--- config.mk ---
export PLATFORM = ihp-sg13g2
export DESIGN_NAME = pair_match_resolver_flat
export DESIGN_NICKNAME = d
export VERILOG_FILES = /design/src/rtl/pair_match_resolver_if.sv /design/src/rtl/pair_match_resolver.sv /design/src/flat_wrapper.sv
export SDC_FILE = /design/constraint.sdc
export NUM_CORES = 1
export LEC_CHECK = 0
export ABC_CLOCK_PERIOD_IN_PS = 3100
export BUFFER_PORTS_ARGS = -buffer_cell sg13g2_buf_2
export CAP_MARGIN = 30
export CELL_PAD_IN_SITES_DETAIL_PLACEMENT = 1
export CELL_PAD_IN_SITES_GLOBAL_PLACEMENT = 2
export CORE_MARGIN = 25
export CORE_UTILIZATION = 43
export DETAILED_ROUTE_END_ITERATION = 7
export GPL_TIMING_DRIVEN = 0
export HOLD_SLACK_MARGIN = 0.05
export PLACE_DENSITY_LB_ADDON = 0.2
export SETUP_SLACK_MARGIN = 0.05
export SLEW_MARGIN = 20
export SYNTH_ARGS = -nofsm -noshare
export SYNTH_HDL_FRONTEND = slang
export SYNTH_SLANG_ARGS = --single-unit
--- constraint.sdc ---
create_clock -name CLOCK_50 -period 3.1 [get_ports CLOCK_50]
set_clock_uncertainty 0.15 [all_clocks]
set_input_delay 0.31 -clock CLOCK_50 [delete_from_list [all_inputs] [get_ports CLOCK_50]]
set_output_delay 0.31 -clock CLOCK_50 [all_outputs]
set_load 0.005 [all_outputs]
--- src/rtl/pair_match_resolver_if.sv ---
// Tile-select handshake from the switch decoder to the pair resolver.
interface pair_match_resolver_if;
  logic       sel_valid;
  logic [3:0] sel_idx;
  logic       sel_ready;

  modport master (output sel_valid, output sel_idx, input sel_ready);
  modport slave  (input sel_valid, input sel_idx, output sel_ready);
endinterface

--- src/rtl/pair_match_resolver.sv ---
// Holds the first tile pick, blinks both picks, then keeps matched pairs lit or clears misses.
// state   | meaning
// IDLE    | waiting for first pick
// ONE     | first pick held, waiting for second
// BLINK   | both picks blinking, picks refused
// RESOLVE | one cycle: colour compare, mask/LED update, pulse
// DONE    | every tile matched, waits for clear
module pair_match_resolver #(
  parameter int                    NUM_TILES     = 10,
  parameter int                    BLINK_CYCLES  = 25_000_000,
  parameter int                    BLINK_TOGGLES = 4,
  parameter logic [3*NUM_TILES-1:0] COLOR_MAP    = 30'b101_101_001_011_100_010_100_011_010_001
) (
  input  logic                 CLOCK_50,
  input  logic                 resetn,
  input  logic                 game_clear,
  pair_match_resolver_if.slave sel,
  output logic [NUM_TILES-1:0] LEDR,
  output logic [NUM_TILES-1:0] matched_mask,
  output logic [7:0]           moves,
  output logic                 match_pulse,
  output logic                 miss_pulse,
  output logic                 all_matched
);

  localparam int TW  = $clog2(BLINK_CYCLES + 1);
  localparam int TCW = $clog2(BLINK_TOGGLES + 1);
  localparam logic [TW-1:0]        RELOAD = TW'(BLINK_CYCLES - 1);
  localparam logic [TCW-1:0]       TOG_LAST = TCW'(BLINK_TOGGLES);
  localparam logic [NUM_TILES-1:0] BIT0 = NUM_TILES'(1);

  typedef enum logic [2:0] {S_IDLE, S_ONE, S_BLINK, S_RESOLVE, S_DONE} state_t;

  state_t               state, state_nxt;
  logic [3:0]           first_idx, first_nxt, second_idx, second_nxt;
  logic [NUM_TILES-1:0] mask_q, mask_nxt, ledr_q, ledr_nxt;
  logic [7:0]           moves_q, moves_nxt;
  logic [TW-1:0]        timer, timer_nxt;
  logic [TCW-1:0]       tog_cnt, tog_nxt;
  logic                 phase, phase_nxt;
  logic                 match_q, match_nxt, miss_q, miss_nxt;

  logic                 pick, pick_ok;
  logic [NUM_TILES-1:0] pick_oh, pair_oh;

  function automatic logic [2:0] color_of(input logic [3:0] idx);
    return 3'(COLOR_MAP >> (3 * int'(idx)));
  endfunction

  assign sel.sel_ready = (state == S_IDLE) || (state == S_ONE);
  assign pick          = sel.sel_valid && sel.sel_ready;
  // Shifting past the top bit yields zero, so out-of-range indices never alias a tile.
  assign pick_oh       = BIT0 << sel.sel_idx;
  assign pick_ok       = (int'(sel.sel_idx) < NUM_TILES) && ((pick_oh & mask_q) == '0);
  assign pair_oh       = (BIT0 << first_idx) | (BIT0 << second_idx);

  always_ff @(posedge CLOCK_50) begin
    if (!resetn || game_clear) begin
      state      <= S_IDLE;
      first_idx  <= '0;
      second_idx <= '0;
      mask_q     <= '0;
      ledr_q     <= '0;
      moves_q    <= '0;
      timer      <= '0;
      tog_cnt    <= '0;
      phase      <= 1'b0;
      match_q    <= 1'b0;
      miss_q     <= 1'b0;
    end else begin
      state      <= state_nxt;
      first_idx  <= first_nxt;
      second_idx <= second_nxt;
      mask_q     <= mask_nxt;
      ledr_q     <= ledr_nxt;
      moves_q    <= moves_nxt;
      timer      <= timer_nxt;
      tog_cnt    <= tog_nxt;
      phase      <= phase_nxt;
      match_q    <= match_nxt;
      miss_q     <= miss_nxt;
    end
  end

  always_comb begin
    state_nxt  = state;
    first_nxt  = first_idx;
    second_nxt = second_idx;
    mask_nxt   = mask_q;
    ledr_nxt   = ledr_q;
    moves_nxt  = moves_q;
    timer_nxt  = timer;
    tog_nxt    = tog_cnt;
    phase_nxt  = phase;
    match_nxt  = 1'b0;
    miss_nxt   = 1'b0;
    case (state)
      S_IDLE: begin
        if (pick && pick_ok) begin
          first_nxt = sel.sel_idx;
          ledr_nxt  = ledr_q | pick_oh;
          state_nxt = S_ONE;
        end
      end
      S_ONE: begin
        if (pick && pick_ok && (sel.sel_idx != first_idx)) begin
          second_nxt = sel.sel_idx;
          ledr_nxt   = ledr_q | pick_oh;
          moves_nxt  = (moves_q == 8'hFF) ? moves_q : moves_q + 8'd1;
          timer_nxt  = RELOAD;
          tog_nxt    = '0;
          phase_nxt  = 1'b1;
          state_nxt  = S_BLINK;
        end
      end
      S_BLINK: begin
        if (timer == '0) begin
          phase_nxt = ~phase;
          tog_nxt   = tog_cnt + 1'b1;
          timer_nxt = RELOAD;
          if (tog_nxt == TOG_LAST) state_nxt = S_RESOLVE;
        end else begin
          timer_nxt = timer - 1'b1;
        end
        ledr_nxt = (mask_q & ~pair_oh) | (phase_nxt ? pair_oh : '0);
      end
      S_RESOLVE: begin
        if (color_of(first_idx) == color_of(second_idx)) begin
          mask_nxt  = mask_q | pair_oh;
          match_nxt = 1'b1;
        end else begin
          miss_nxt  = 1'b1;
        end
        ledr_nxt  = mask_nxt;
        state_nxt = (&mask_nxt) ? S_DONE : S_IDLE;
      end
      S_DONE: begin
        ledr_nxt = '1;
      end
      default: state_nxt = S_IDLE;
    endcase
  end

  assign LEDR         = ledr_q;
  assign matched_mask = mask_q;
  assign moves        = moves_q;
  assign match_pulse  = match_q;
  assign miss_pulse   = miss_q;
  assign all_matched  = (state == S_DONE);

endmodule
--- src/flat_wrapper.sv ---
// flat-port wrapper written by rule: the top's interface ports become plain ports
module pair_match_resolver_flat 
#(
  parameter int                    NUM_TILES     = 10,
  parameter int                    BLINK_CYCLES  = 25_000_000,
  parameter int                    BLINK_TOGGLES = 4,
  parameter logic [3*NUM_TILES-1:0] COLOR_MAP    = 30'b101_101_001_011_100_010_100_011_010_001
)
  (CLOCK_50, resetn, game_clear, LEDR, matched_mask, moves, match_pulse, miss_pulse, all_matched, sel_sel_valid, sel_sel_idx, sel_sel_ready);
  pair_match_resolver_if sel_i ();
  input  logic CLOCK_50;
  input  logic resetn;
  input  logic game_clear;
  output logic [NUM_TILES-1:0] LEDR;
  output logic [NUM_TILES-1:0] matched_mask;
  output logic [7:0] moves;
  output logic match_pulse;
  output logic miss_pulse;
  output logic all_matched;
  input wire logic [$bits(sel_i.sel_valid)-1:0] sel_sel_valid;
  input wire logic [$bits(sel_i.sel_idx)-1:0] sel_sel_idx;
  output wire logic [$bits(sel_i.sel_ready)-1:0] sel_sel_ready;
  assign sel_i.sel_valid = sel_sel_valid;
  assign sel_i.sel_idx = sel_sel_idx;
  assign sel_sel_ready = sel_i.sel_ready;
  pair_match_resolver #(.NUM_TILES(NUM_TILES), .BLINK_CYCLES(BLINK_CYCLES), .BLINK_TOGGLES(BLINK_TOGGLES), .COLOR_MAP(COLOR_MAP)) u_core (.CLOCK_50(CLOCK_50), .resetn(resetn), .game_clear(game_clear), .sel(sel_i), .LEDR(LEDR), .matched_mask(matched_mask), .moves(moves), .match_pulse(match_pulse), .miss_pulse(miss_pulse), .all_matched(all_matched));
endmodule
--- ihp-sg13g2_excerpts/config.mk ---
# Excerpt of ihp-sg13g2/config.mk
# The design's config.mk overrides what is set with ?=.
export DONT_USE_CELLS += \
sg13g2_lgcp_1 \
sg13g2_sighold \
sg13g2_slgcp_1 \
sg13g2_dfrbp_2
export IO_PLACER_V ?= Metal2
export IO_PLACER_H ?= Metal3
export CORE_MARGIN ?= 17.5
export PLACE_DENSITY ?= 0.65
export MIN_ROUTING_LAYER    ?= Metal2
export MAX_ROUTING_LAYER    ?= Metal5
--- ihp-sg13g2_excerpts/tech.lef ---
# Excerpt of ihp-sg13g2/lef/sg13g2_tech.lef
LAYER Metal2
  TYPE ROUTING ;
  DIRECTION VERTICAL ;
  PITCH 0.48 ;
  WIDTH 0.20 ;
END Metal2
LAYER Metal3
  TYPE ROUTING ;
  DIRECTION HORIZONTAL ;
  PITCH 0.42 ;
  WIDTH 0.20 ;
END Metal3
LAYER Metal4
  TYPE ROUTING ;
  DIRECTION VERTICAL ;
  PITCH 0.48 ;
  WIDTH 0.20 ;
END Metal4
LAYER Metal5
  TYPE ROUTING ;
  DIRECTION HORIZONTAL ;
  PITCH 0.42 ;
  WIDTH 0.20 ;
END Metal5
# Excerpt of ihp-sg13g2/lef/sg13g2_stdcell.lef
SITE CoreSite
  CLASS CORE ;
  SIZE 0.48 BY 3.78 ;
END CoreSite
--- ihp-sg13g2_excerpts/setRC.tcl ---
# Excerpt of ihp-sg13g2/setRC.tcl
# Resistance in kohm and capacitance in pF, per um of wire. Final timing uses extracted values instead.
set_layer_rc -layer Metal2 -resistance 2.53519E-03 -capacitance 1.69121E-04
set_layer_rc -layer Metal3 -resistance 1.54329E-03 -capacitance 1.82832E-04
set_layer_rc -layer Metal4 -resistance 6.31424E-04 -capacitance 1.66454E-04
set_layer_rc -layer Metal5 -resistance 6.84051E-04 -capacitance 8.57431E-05
set_wire_rc -signal -resistance 2.07259E-03 -capacitance 1.73072E-04
set_wire_rc -clock -resistance 2.48603E-03 -capacitance 1.44812E-04
--- ihp-sg13g2_excerpts/cells.lib ---
/* An excerpt, not the whole library; the values are those that the flow read. It holds, for a
   selection of cell families, the type with the most instances after synthesis of the first run. It
   also covers part of the worst setup path after synthesis of the first run. Some of that path's
   arcs have their delay table, in full. Where several tables fit an arc's edges, the slowest sets
   its delay; tables that set no delay on this path are left out. The other tables are samples, cut
   to their first index points. Everything else is left out. */
/* ihp-sg13g2/lib/sg13g2_stdcell_typ_1p20V_25C.lib */
library (sg13g2_stdcell_typ_1p20V_25C) {
  delay_model : table_lookup;
  capacitive_load_unit (1,pf);
  leakage_power_unit : "1pW";
  time_unit : "1ns";
  voltage_unit : "1V";
  nom_temperature : 25;
  nom_voltage : 1.2;
  operating_conditions (sg13g2_stdcell_typ_1p20V_25C) {
    process : 1;
    temperature : 25;
    voltage : 1.2;
  }
  lu_table_template (TIMING_DELAY_7x7ds1) {
    variable_1 : input_net_transition;
    variable_2 : total_output_net_capacitance;
  }
  power_lut_template (passive_POWER_7x1ds1) {
    variable_1 : input_transition_time;
  }
  cell (sg13g2_a21oi_1) {
    area : 9.072;
    cell_leakage_power : 114.477;
    pin (Y) {
      direction : "output";
      function : "!((A1*A2)+B1)";
      max_capacitance : 0.3;
    }
    pin (A1) {
      direction : "input";
      capacitance : 0.00301392;
    }
    pin (A2) {
      direction : "input";
      capacitance : 0.00304949;
    }
    pin (B1) {
      direction : "input";
      capacitance : 0.00287829;
    }
  }
  cell (sg13g2_a221oi_1) {
    area : 14.5152;
    pin (Y) {
      direction : "output";
      function : "!((A1*A2)+(B1*B2)+C1)";
      max_capacitance : 0.3;
      timing () {
        related_pin : "A2";
        timing_sense : negative_unate;
        timing_type : combinational;
        when : "(A1 * B1 * !B2 * !C1)";
        cell_rise (TIMING_DELAY_7x7ds1) {
          index_1 ("0.0186, 0.0966, 0.174, 0.3294, 0.6408, 1.263, 2.5074");
          index_2 ("0.001, 0.0234, 0.039, 0.0648, 0.108, 0.18, 0.3");
          values ( \
            "0.118621, 0.318279, 0.455509, 0.682144, 1.06126, 1.69295, 2.74547", \
            "0.148888, 0.349803, 0.48724, 0.714417, 1.09371, 1.72585, 2.77782", \
            "0.16945, 0.373222, 0.510878, 0.738071, 1.11769, 1.74922, 2.80309", \
            "0.200227, 0.415539, 0.554807, 0.782205, 1.16219, 1.79458, 2.84683", \
            "0.241427, 0.486626, 0.633852, 0.867223, 1.24912, 1.88153, 2.93511", \
            "0.2868, 0.592015, 0.759565, 1.01333, 1.41199, 2.05194, 3.10514", \
            "0.339234, 0.742133, 0.949066, 1.24206, 1.68704, 2.36914, 3.44898" \
          );
        }
      }
    }
    pin (A1) {
      direction : "input";
      capacitance : 0.00296655;
    }
    pin (A2) {
      direction : "input";
      capacitance : 0.00300247;
    }
    pin (B1) {
      direction : "input";
      capacitance : 0.00292453;
    }
    pin (B2) {
      direction : "input";
      capacitance : 0.00302059;
    }
    pin (C1) {
      direction : "input";
      capacitance : 0.0028559;
    }
  }
  cell (sg13g2_buf_1) {
    area : 7.2576;
    cell_leakage_power : 110.317;
    pin (X) {
      direction : "output";
      function : "A";
      max_capacitance : 0.3;
    }
    pin (A) {
      direction : "input";
      capacitance : 0.00226339;
    }
  }
  cell (sg13g2_dfrbpq_1) {
    area : 48.9888;
    cell_leakage_power : 510.516;
    pin (Q) {
      direction : "output";
      function : "IQ";
      max_capacitance : 0.3;
    }
    pin (CLK) {
      direction : "input";
      capacitance : 0.00276968;
      internal_power () {
        rise_power (passive_POWER_7x1ds1) {
          index_1 ("0.0186, 0.0966, 0.174");
          values ( \
            "0.0110468, 0.0106605, 0.0106869" \
          );
        }
      }
    }
    pin (D) {
      direction : "input";
      capacitance : 0.00141962;
    }
    pin (RESET_B) {
      direction : "input";
      capacitance : 0.00508666;
    }
    ff (IQ,IQN) {
      clear : "RESET_B'";
      clocked_on : "CLK";
      next_state : "D";
    }
  }
  cell (sg13g2_nand2_1) {
    area : 7.2576;
    cell_leakage_power : 81.2456;
    pin (Y) {
      direction : "output";
      function : "!(A*B)";
      max_capacitance : 0.3;
    }
    pin (A) {
      direction : "input";
      capacitance : 0.00288593;
    }
    pin (B) {
      direction : "input";
      capacitance : 0.00297812;
    }
  }
  cell (sg13g2_o21ai_1) {
    area : 9.072;
    cell_leakage_power : 126.64;
    pin (Y) {
      direction : "output";
      function : "!((A1+A2)*B1)";
      max_capacitance : 0.3;
    }
    pin (A1) {
      direction : "input";
      capacitance : 0.00337155;
    }
    pin (A2) {
      direction : "input";
      capacitance : 0.0033406;
    }
    pin (B1) {
      direction : "input";
      capacitance : 0.00320963;
    }
  }
  cell (sg13g2_or2_1) {
    area : 9.072;
    pin (X) {
      direction : "output";
      function : "(A+B)";
      max_capacitance : 0.3;
      timing () {
        related_pin : "A";
        timing_sense : positive_unate;
        timing_type : combinational;
        cell_rise (TIMING_DELAY_7x7ds1) {
          index_1 ("0.0186, 0.0966, 0.174, 0.3294, 0.6408, 1.263, 2.5074");
          index_2 ("0.001, 0.0234, 0.039, 0.0648, 0.108, 0.18, 0.3");
          values ( \
            "0.0563667, 0.122341, 0.165774, 0.237463, 0.357008, 0.555979, 0.887581", \
            "0.0935304, 0.160028, 0.203514, 0.275138, 0.394738, 0.594669, 0.925671", \
            "0.117497, 0.184864, 0.228309, 0.299867, 0.419418, 0.618627, 0.95038", \
            "0.152188, 0.221451, 0.264793, 0.336617, 0.45612, 0.655116, 0.987167", \
            "0.198737, 0.275622, 0.318411, 0.389313, 0.508599, 0.707384, 1.03908", \
            "0.261431, 0.350174, 0.393657, 0.464476, 0.583084, 0.781821, 1.1128", \
            "0.339497, 0.449747, 0.495955, 0.566761, 0.686559, 0.884863, 1.21571" \
          );
        }
      }
    }
    pin (A) {
      direction : "input";
      capacitance : 0.00246875;
    }
    pin (B) {
      direction : "input";
      capacitance : 0.00229712;
    }
  }
}
### Cells and area after synthesis of the first run, for the excerpt's cell types

Instances and area:

| cell type | number | area (um^2) |
|---|---|---|
| o21ai_1 | 77 | 698.5 |
| dfrbpq_1 | 76 | 3,723.1 |
| a21oi_1 | 59 | 535.2 |
| nand2_1 | 48 | 348.4 |
| buf_1 | 42 | 304.8 |
| a221oi_1 | 23 | 333.8 |
| or2_1 | 19 | 172.4 |
| other types (24) | 281 | 2,833.5 |
| total | 625 | 8,949.9 |

### Worst setup path after synthesis of the first run, arc by arc

Ideal clock, no wire load.

| launch | value |
|---|---|
| kind | input-to-reg |
| arrival at the input port | 0.3100 ns |

Arc by arc:

| cell type | arc | transitions | input transition (ns) | fanout | load capacitance (pF) | cell delay (ns) | arrival at the output (ns) |
|---|---|---|---|---|---|---|---|
| buf_1 | A to X | rise to rise | 0.0000 | 6 | 0.0191 | 0.0946 | 0.4046 |
| or2_1 | A to X | rise to rise | 0.0863 | 1 | 0.0023 | 0.0925 | 0.4971 |
| buf_1 | A to X | rise to rise | 0.0228 | 4 | 0.0135 | 0.0882 | 0.5853 |
| o21ai_1 | A2 to Y | rise to fall | 0.0646 | 1 | 0.0030 | 0.0619 | 0.6472 |
| a22oi_1 | B2 to Y | fall to rise | 0.0410 | 1 | 0.0027 | 0.0669 | 0.7141 |
| buf_2 | A to X | rise to rise | 0.0666 | 7 | 0.0196 | 0.1079 | 0.8219 |
| nand3_1 | A to Y | rise to fall | 0.0526 | 2 | 0.0050 | 0.0802 | 0.9022 |
| a21o_1 | A2 to X | fall to fall | 0.0709 | 1 | 0.0022 | 0.1251 | 1.0272 |
| buf_1 | A to X | fall to fall | 0.0258 | 10 | 0.0295 | 0.1248 | 1.1520 |
| a221oi_1 | A2 to Y | fall to rise | 0.0982 | 1 | 0.0014 | 0.1530 | 1.3050 |

| at the end point | value |
|---|---|
| data arrival time | 1.3050 ns |
| data required time | 2.8113 ns |
| slack | 1.5063 ns |

==> results of run 1 <==
[report_power, final]
group | internal, mW | switching [mW]
Sequential | 1.34 | 0.00423
Combinational | 0.0646 | 0.112
Clock | 0.776 | 0.349
[cell families after synthesis]
family	share of synthesized area
other	0.000811
AND/OR/NAND/NOR	0.242
AO/OA/AOI/OAI	0.215
flip-flops	0.416
multiplexers	0.0223
buffers and inverters	0.0750
XOR/XNOR	0.0292
[layout make-up]
| cell class | count | area, um^2 |
|---|---|---|
| fill | 1435 | 9200 |
| tie | 76 | 552 |
| timing repair buffer | 74 | 602 |
| inverter | 38 | 207 |
| buffer | 58 | 464 |
| clock buffer | 17 | 749 |
| sequential | 76 | 3720 |
| multi-input combinational | 452 | 4550 |
| clock inverter | 4 | 21.8 |
[metrics by stage]
stage          area [um^2]  worst slack (ps)   util  total power [mW]
5_1_grt              10900               813  0.541              2.73
3_5_place_dp         10100               830  0.503              1.53
2_1_floorplan         9490              1510      -              1.47
4_1_cts              10900               940  0.541              2.66
3_3_place_gp          9820              1100  0.489              1.51
6_report             10900               953  0.541              2.64
[sequential cells by signal, indices dropped and copies added, names as in the netlist, named ones only]
register and flops:
u_core.moves 8, u_core.second_idx 4, u_core.phase 1, u_core.state 3
u_core.miss_pulse 1, u_core.timer 25, u_core.first_idx 4, u_core.LEDR 10
u_core.tog_cnt 3, u_core.matched_mask 10, u_core.match_pulse 1
[routing by layer]
metal	global-route usage	up-vias
Metal1	-	2506
Metal2	0.224	2382
Metal5	0	-
Metal3	0.127	191
Metal4	0.00622	2
[layout by cell type (no fill, tap or decap), types with 21 or more instances in the layout]
master / Yosys / final
buf_1: 42 / 80
o21ai_1: 77 / 77
dfrbpq_1: 76 / 76
tiehi: 1 / 76
a21oi_1: 59 / 59
buf_2: 15 / 51
nand2_1: 48 / 48
inv_1: 38 / 42
nor2_1: 27 / 27
nand2b_1: 25 / 25
a221oi_1: 23 / 23
nor2b_1: 21 / 21
[worst max-delay path by stage]
| stage | slack [ps] | endpoint | cells after the start |
|---|---|---|---|
| 6_report | 950 | register | 11 |
| 5_1_grt | 810 | u_core.timer[15] | 11 |
| 4_1_cts | 940 | u_core.timer[15] | 11 |
| 3_5_place_dp | 830 | u_core.timer[14] | 12 |
| 3_3_place_gp | 1100 | register | 9 |
| 2_1_floorplan | 1510 | u_core.LEDR[4] | 10 |
[synthesized netlist by cell type, types with 2 or more instances]
master / n / area share
buf_1: 42 / 0.034
nand2b_1: 25 / 0.025
and3_1: 9 / 0.013
a21o_1: 15 / 0.021
nor2b_1: 21 / 0.021
dfrbpq_1: 76 / 0.42
nand3_1: 15 / 0.015
or2_1: 19 / 0.019
or3_1: 9 / 0.013
nor3_1: 18 / 0.018
nor4_1: 4 / 0.0049
nor4_2: 2 / 0.0049
and4_1: 3 / 0.0049
inv_1: 38 / 0.023
buf_2: 15 / 0.015
mux2_1: 11 / 0.022
and2_1: 12 / 0.012
a22oi_1: 15 / 0.018
nand4_1: 12 / 0.015
nand2_1: 48 / 0.039
nand3b_1: 4 / 0.0057
or4_1: 5 / 0.0081
xnor2_1: 17 / 0.028
a21oi_1: 59 / 0.060
a221oi_1: 23 / 0.037
o21ai_1: 77 / 0.078
nor2_1: 27 / 0.022
[worst max-delay path, delay by kind of cell (launching register included)]
family	cells	cell delay (ps)
AND/OR/NAND/NOR	5	760
XOR/XNOR	1	130
buffers and inverters	5	820
flip-flops	1	170
==> impl_metrics.py, run 1 <==
metrics = {
    "cts": {
        "root_buffer": "buf_8",
        "postCtsSetupBuffers": 0,
        "insertion_delay_ps": 300,
        "clkTransAtPathRegs_ps": 30,
        "clock_sinks": 76,
        "cts_resized": 0,
        "cts_made_buffers": 17,
        "cts_tree": "built",
        "hold_buffers": 0,
        "cts-htree-levels": 4,
        "cts_max_path_buffers": 2,
    },
    "floorplanning": {
        "io_pins": 40,
        "die-area_mm2": 0.0377,
        "rows": 37,
        "initial_core_util": 0.446,
        "nWellTaps": 0,
        "die_w_um": 194,
        "core-area_mm2": 0.0201,
        "die_y_um": 194,
    },
    "routing": {
        "drtIter0Drc": 349,
        "viasPerCell": 6.39,
        "wl_metal4_um": 1340,
        "wirelength_um": 23800,
        "dr_total_vias": 5081,
        "metal3_length_um": 9890,
        "drtPass1Iterations": 5,
        "drc": 0,
        "wl_per_cell_um": 30.0,
        "postRouteAntennaNets": 0,
        "wl_metal2_um": 12600,
        "maxUsedRoutingLayer": "Metal5",
    },
    "flow_run": {
        "cap_violations": 0,
    },
    "min_path": {
        "hp-start": "u_core.tog_cnt[2]",
        "hold_path_depth": 1,
        "min_to": "u_core.tog_cnt[2]",
        "hold_class": "register to register",
    },
    "global_route": {
        "overflow": 0,
        "grt_max_degree": 17,
        "antenna_found_initial": 0,
        "first_global_vias": 5142,
        "grtUsageTotal": 0.0866,
        "grt_pass1_wl_um": 36400,
    },
    "placed_design": {
        "routabilityCongestion": 0.488,
        "port_buffers": 36,
        "placedCellCount": 774,
        "post-dp-hpwl_um": 18700,
    },
    "sta": {
        "tns_ps": 0,
        "drv_slew": 0,
        "setup_violations": 0,
        "hold_viol": 0,
        "rsz0062_at_grt": "false",
        "drv_fanout": 1,
        "max_freq_mhz": 466,
        "post-route-min-period_ps": 2150,
        "relSlewSlack": 0.860,
        "finalCritPeriodShare": 0.692,
        "hold-worst-slack_ps": 130,
        "worst-slew-pin-transition_ps": 352,
    },
    "critical_path": {
        "worstPathRequired_ps": 3120,
        "crit_fanout": 8,
        "crit_chain": "buf_1, buf_1, xnor2_1, nand4_1, and3_1, nand3_1, buf_2, buf_1, buf_1, nand2_1, nand3_1",
        "critPathKind": "register to register",
        "crit_slowest_cell": "nand4_1",
        "reg2regPathDepth": 11,
        "arrival_ps": 2170,
        "worst_path_largest_cell_delay_ps": 320,
        "start_kind": "register",
        "r2r_start": "u_core.first_idx[1]",
        "ff2ff_setup_slack_ps": 950,
        "crit_path_start": "u_core.first_idx[1]",
        "crit_path_end_kind": "register",
        "cpMostUsedCell": "buf_1",
    },
    "run_status": {
        "status": "complete, but fails checks",
        "violations": "fanout limit",
    },
    "final_layout": {
        "final_cell_count_no_fill": 795,
        "num_antenna_cells": 0,
        "drive_above_1_share": 0.0906,
        "nNetsFinal": 801,
        "area.growth.synth_to_final_pct": 21.4,
    },
    "yosys": {
        "ys.warnings.count": 1,
        "synth.distinct_cells": 31,
        "ys_ff_latch": 76,
        "synth-seq-area-share": 0.416,
        "syn-cell-area_mm2": 0.00895,
        "ys.flop_type": "dfrbpq_1",
        "synth_area_per_cell_um2": 14.3,
        "synthCells": 625,
    },
    "power_and_ir_drop": {
        "ir_drop_v": 0.0120,
        "pwr_density_cell_mw_per_mm2": 243,
        "power.leakage_nw": 548,
    },
}
Note: power is estimated with default switching activity, not from simulation.
==> inputs of run 2 (changes only) <==
ABC_CLOCK_PERIOD_IN_PS = 1800   (was 3100)
CORE_UTILIZATION = 36   (was 43)
clock period = 1.8 ns   (was 3.1 ns; I/O delays follow)
==> impl_metrics.py, run 2 (same netlist as run 1, synthesis figures left out) <==
metrics = {
    "routing": {
        "viasPerCell": 6.23,
        "postRouteAntennaNets": 0,
        "wl_metal2_um": 13500,
        "drc": 0,
        "drtPass1Iterations": 5,
        "wl_metal4_um": 1360,
        "wirelength_um": 25200,
        "drtIter0Drc": 458,
        "wl_per_cell_um": 30.1,
        "dr_total_vias": 5223,
        "metal3_length_um": 10400,
    },
    "power_and_ir_drop": {
        "power.leakage_nw": 782,
        "pwr_density_cell_mw_per_mm2": 400,
        "ir_drop_v": 0.00737,
    },
    "cts": {
        "cts_tree": "built",
        "clkTransAtPathRegs_ps": 30,
        "root_buffer": "buf_8",
        "cts-htree-levels": 4,
        "cts_max_path_buffers": 2,
        "insertion_delay_ps": 300,
        "cts_made_buffers": 17,
        "clock_sinks": 76,
    },
    "floorplanning": {
        "core-area_mm2": 0.0243,
        "die_w_um": 208,
        "nWellTaps": 0,
        "initial_core_util": 0.368,
        "die_y_um": 208,
        "die-area_mm2": 0.0431,
        "rows": 41,
        "io_pins": 40,
    },
    "global_route": {
        "use_metal4": 0.00476,
        "overflow": 0,
        "first_global_vias": 5290,
        "antenna_found_initial": 0,
        "grt_pass1_wl_um": 37800,
        "grt_max_degree": 17,
        "grtUsagemetal3": 0.116,
        "use_metal2": 0.205,
        "busiest_layer": "Metal2",
        "grtUsageTotal": 0.0789,
    },
    "final_layout": {
        "final_cell_count_no_fill": 838,
        "multi_input_area_mm2": 0.00462,
        "final_common_cell": "buf_1",
        "fin_area_mm2": 0.0115,
        "regMostFlops": "u_core.timer",
        "area.growth.synth_to_final_pct": 28.6,
        "num_antenna_cells": 0,
        "largest_reg_flops": 25,
        "drive_above_1_share": 0.142,
        "fillerInstances": 1747,
        "nNetsFinal": 844,
        "ff_latch_area_mm2": 0.00373,
        "final_cell_mix": "93 x buf_1, 77 x o21ai_1, 76 x tiehi, 71 x dfrbpq_1, 63 x buf_2",
    },
    "sta": {
        "worst-slew-pin-transition_ps": 299,
        "hold-worst-slack_ps": 70.2,
        "drv_slew": 0,
        "rsz0062_at_grt": "true",
        "hold_viol": 0,
        "post-route-min-period_ps": 1700,
        "tns_ps": 0,
        "max_freq_mhz": 588,
        "finalCritPeriodShare": 0.946,
        "drv_fanout": 1,
        "setup_violations": 0,
        "relSlewSlack": 0.881,
    },
    "placed_design": {
        "port_buffers": 36,
        "placed_cell_area_mm2": 0.0101,
        "routabilityCongestion": 0.526,
        "post-dp-hpwl_um": 19400,
        "placedCellCount": 774,
    },
    "critical_path": {
        "worstPathRequired_ps": 1820,
        "start_kind": "input pin",
        "arrival_ps": 1720,
        "path_depth": 11,
        "path_buf_inv": 6,
        "crit_fanout": 8,
        "crit_slowest_cell": "a221oi_1",
        "crit_chain": "buf_2, buf_2, buf_1, nor2_1, a22oi_1, buf_2, nand3_1, buf_1, buf_2, a221oi_1, a221oi_1",
        "reg2regPathDepth": 10,
        "critPathTopFamily": "buffers and inverters",
        "cpMostUsedCell": "buf_2",
        "crit_path_end_kind": "register",
        "worst_path_largest_cell_delay_ps": 220,
        "critPathKind": "input pin to register",
    },
    "flow_run": {
        "cap_violations": 0,
    },
    "run_status": {
        "status": "complete, but fails checks",
        "violations": "fanout limit",
    },
    "min_path": {
        "hold_class": "input pin to register",
        "hold_path_depth": 4,
    },
}
## run 2: cell types whose count changed in the layout (fill, tap and decap cells not counted), moves of 3 or more
cell	delta
nor2b_1	-3
buf_4	+7
nor3_1	-3
dfrbpq_1	-5
dfrbpq_2	+5
buf_1	+13
buf_2	+12
nor2b_2	+3
nor3_2	+3
buf_8	+11
## run 2: what timing repair did
item	in CTS	in global routing
hold buffers	0	0
setup buffers	14	32
resized for setup	24	39
endpoints found under the setup margin	50	54
hold endpoints to repair	0	0
pin swaps	13	24
## run 2: report_power, final
part / switching, mW / internal [mW]
clock: 0.600 / 1.34
sequential: 0.00875 / 2.31
combinational: 0.207 / 0.151
## run 2: path summary, 6_finish.rpt
| path | start | endpoint | slack, ps |
|---|---|---|---|
| worst min register to register | u_core.tog_cnt[2] | u_core.tog_cnt[2] | 120 |
| worst min-delay path | sel_sel_idx[1] | u_core.second_idx[1] | 70 |
| worst max-delay path | sel_sel_idx[1] | u_core.LEDR[4] | 100 |
| worst max register to register | u_core.timer[1] | u_core.timer[21] | 130 |
## run 2: tightest hold or removal path: stages
cell and delay [ps]:
buf_2 100, buf_2 110, nand2_1 40, a21oi_1 50
## run 2: final cells by class
class | instances | share of cell area
Sequential cell | 76 | 0.324
Inverter | 38 | 0.0180
Multi-Input combinational cell | 452 | 0.401
Buffer | 55 | 0.0443
Tie cell | 76 | 0.0479
Timing Repair Buffer | 120 | 0.0974
Clock inverter | 4 | 0.00189
Clock buffer | 17 | 0.0651
## run 2: routing by layer
layer,vias to the layer above,part of all wire
Metal1,2596,-
Metal2,2433,0.53
Metal3,192,0.41
Metal4,2,0.054
Metal5,-,0.00099
## run 2: metrics by stage
| step | worst slack (ps) | power [mW] | util |
|---|---|---|---|
| after global placement | -106 | 2.61 | 0.404 |
| after CTS | 21.6 | 4.61 | 0.455 |
| after detailed placement | -336 | 2.63 | 0.415 |
| after floorplan | 301 | 2.53 | - |
| final | 98.1 | 4.61 | 0.473 |
| after global routing | 28.8 | 4.76 | 0.473 |
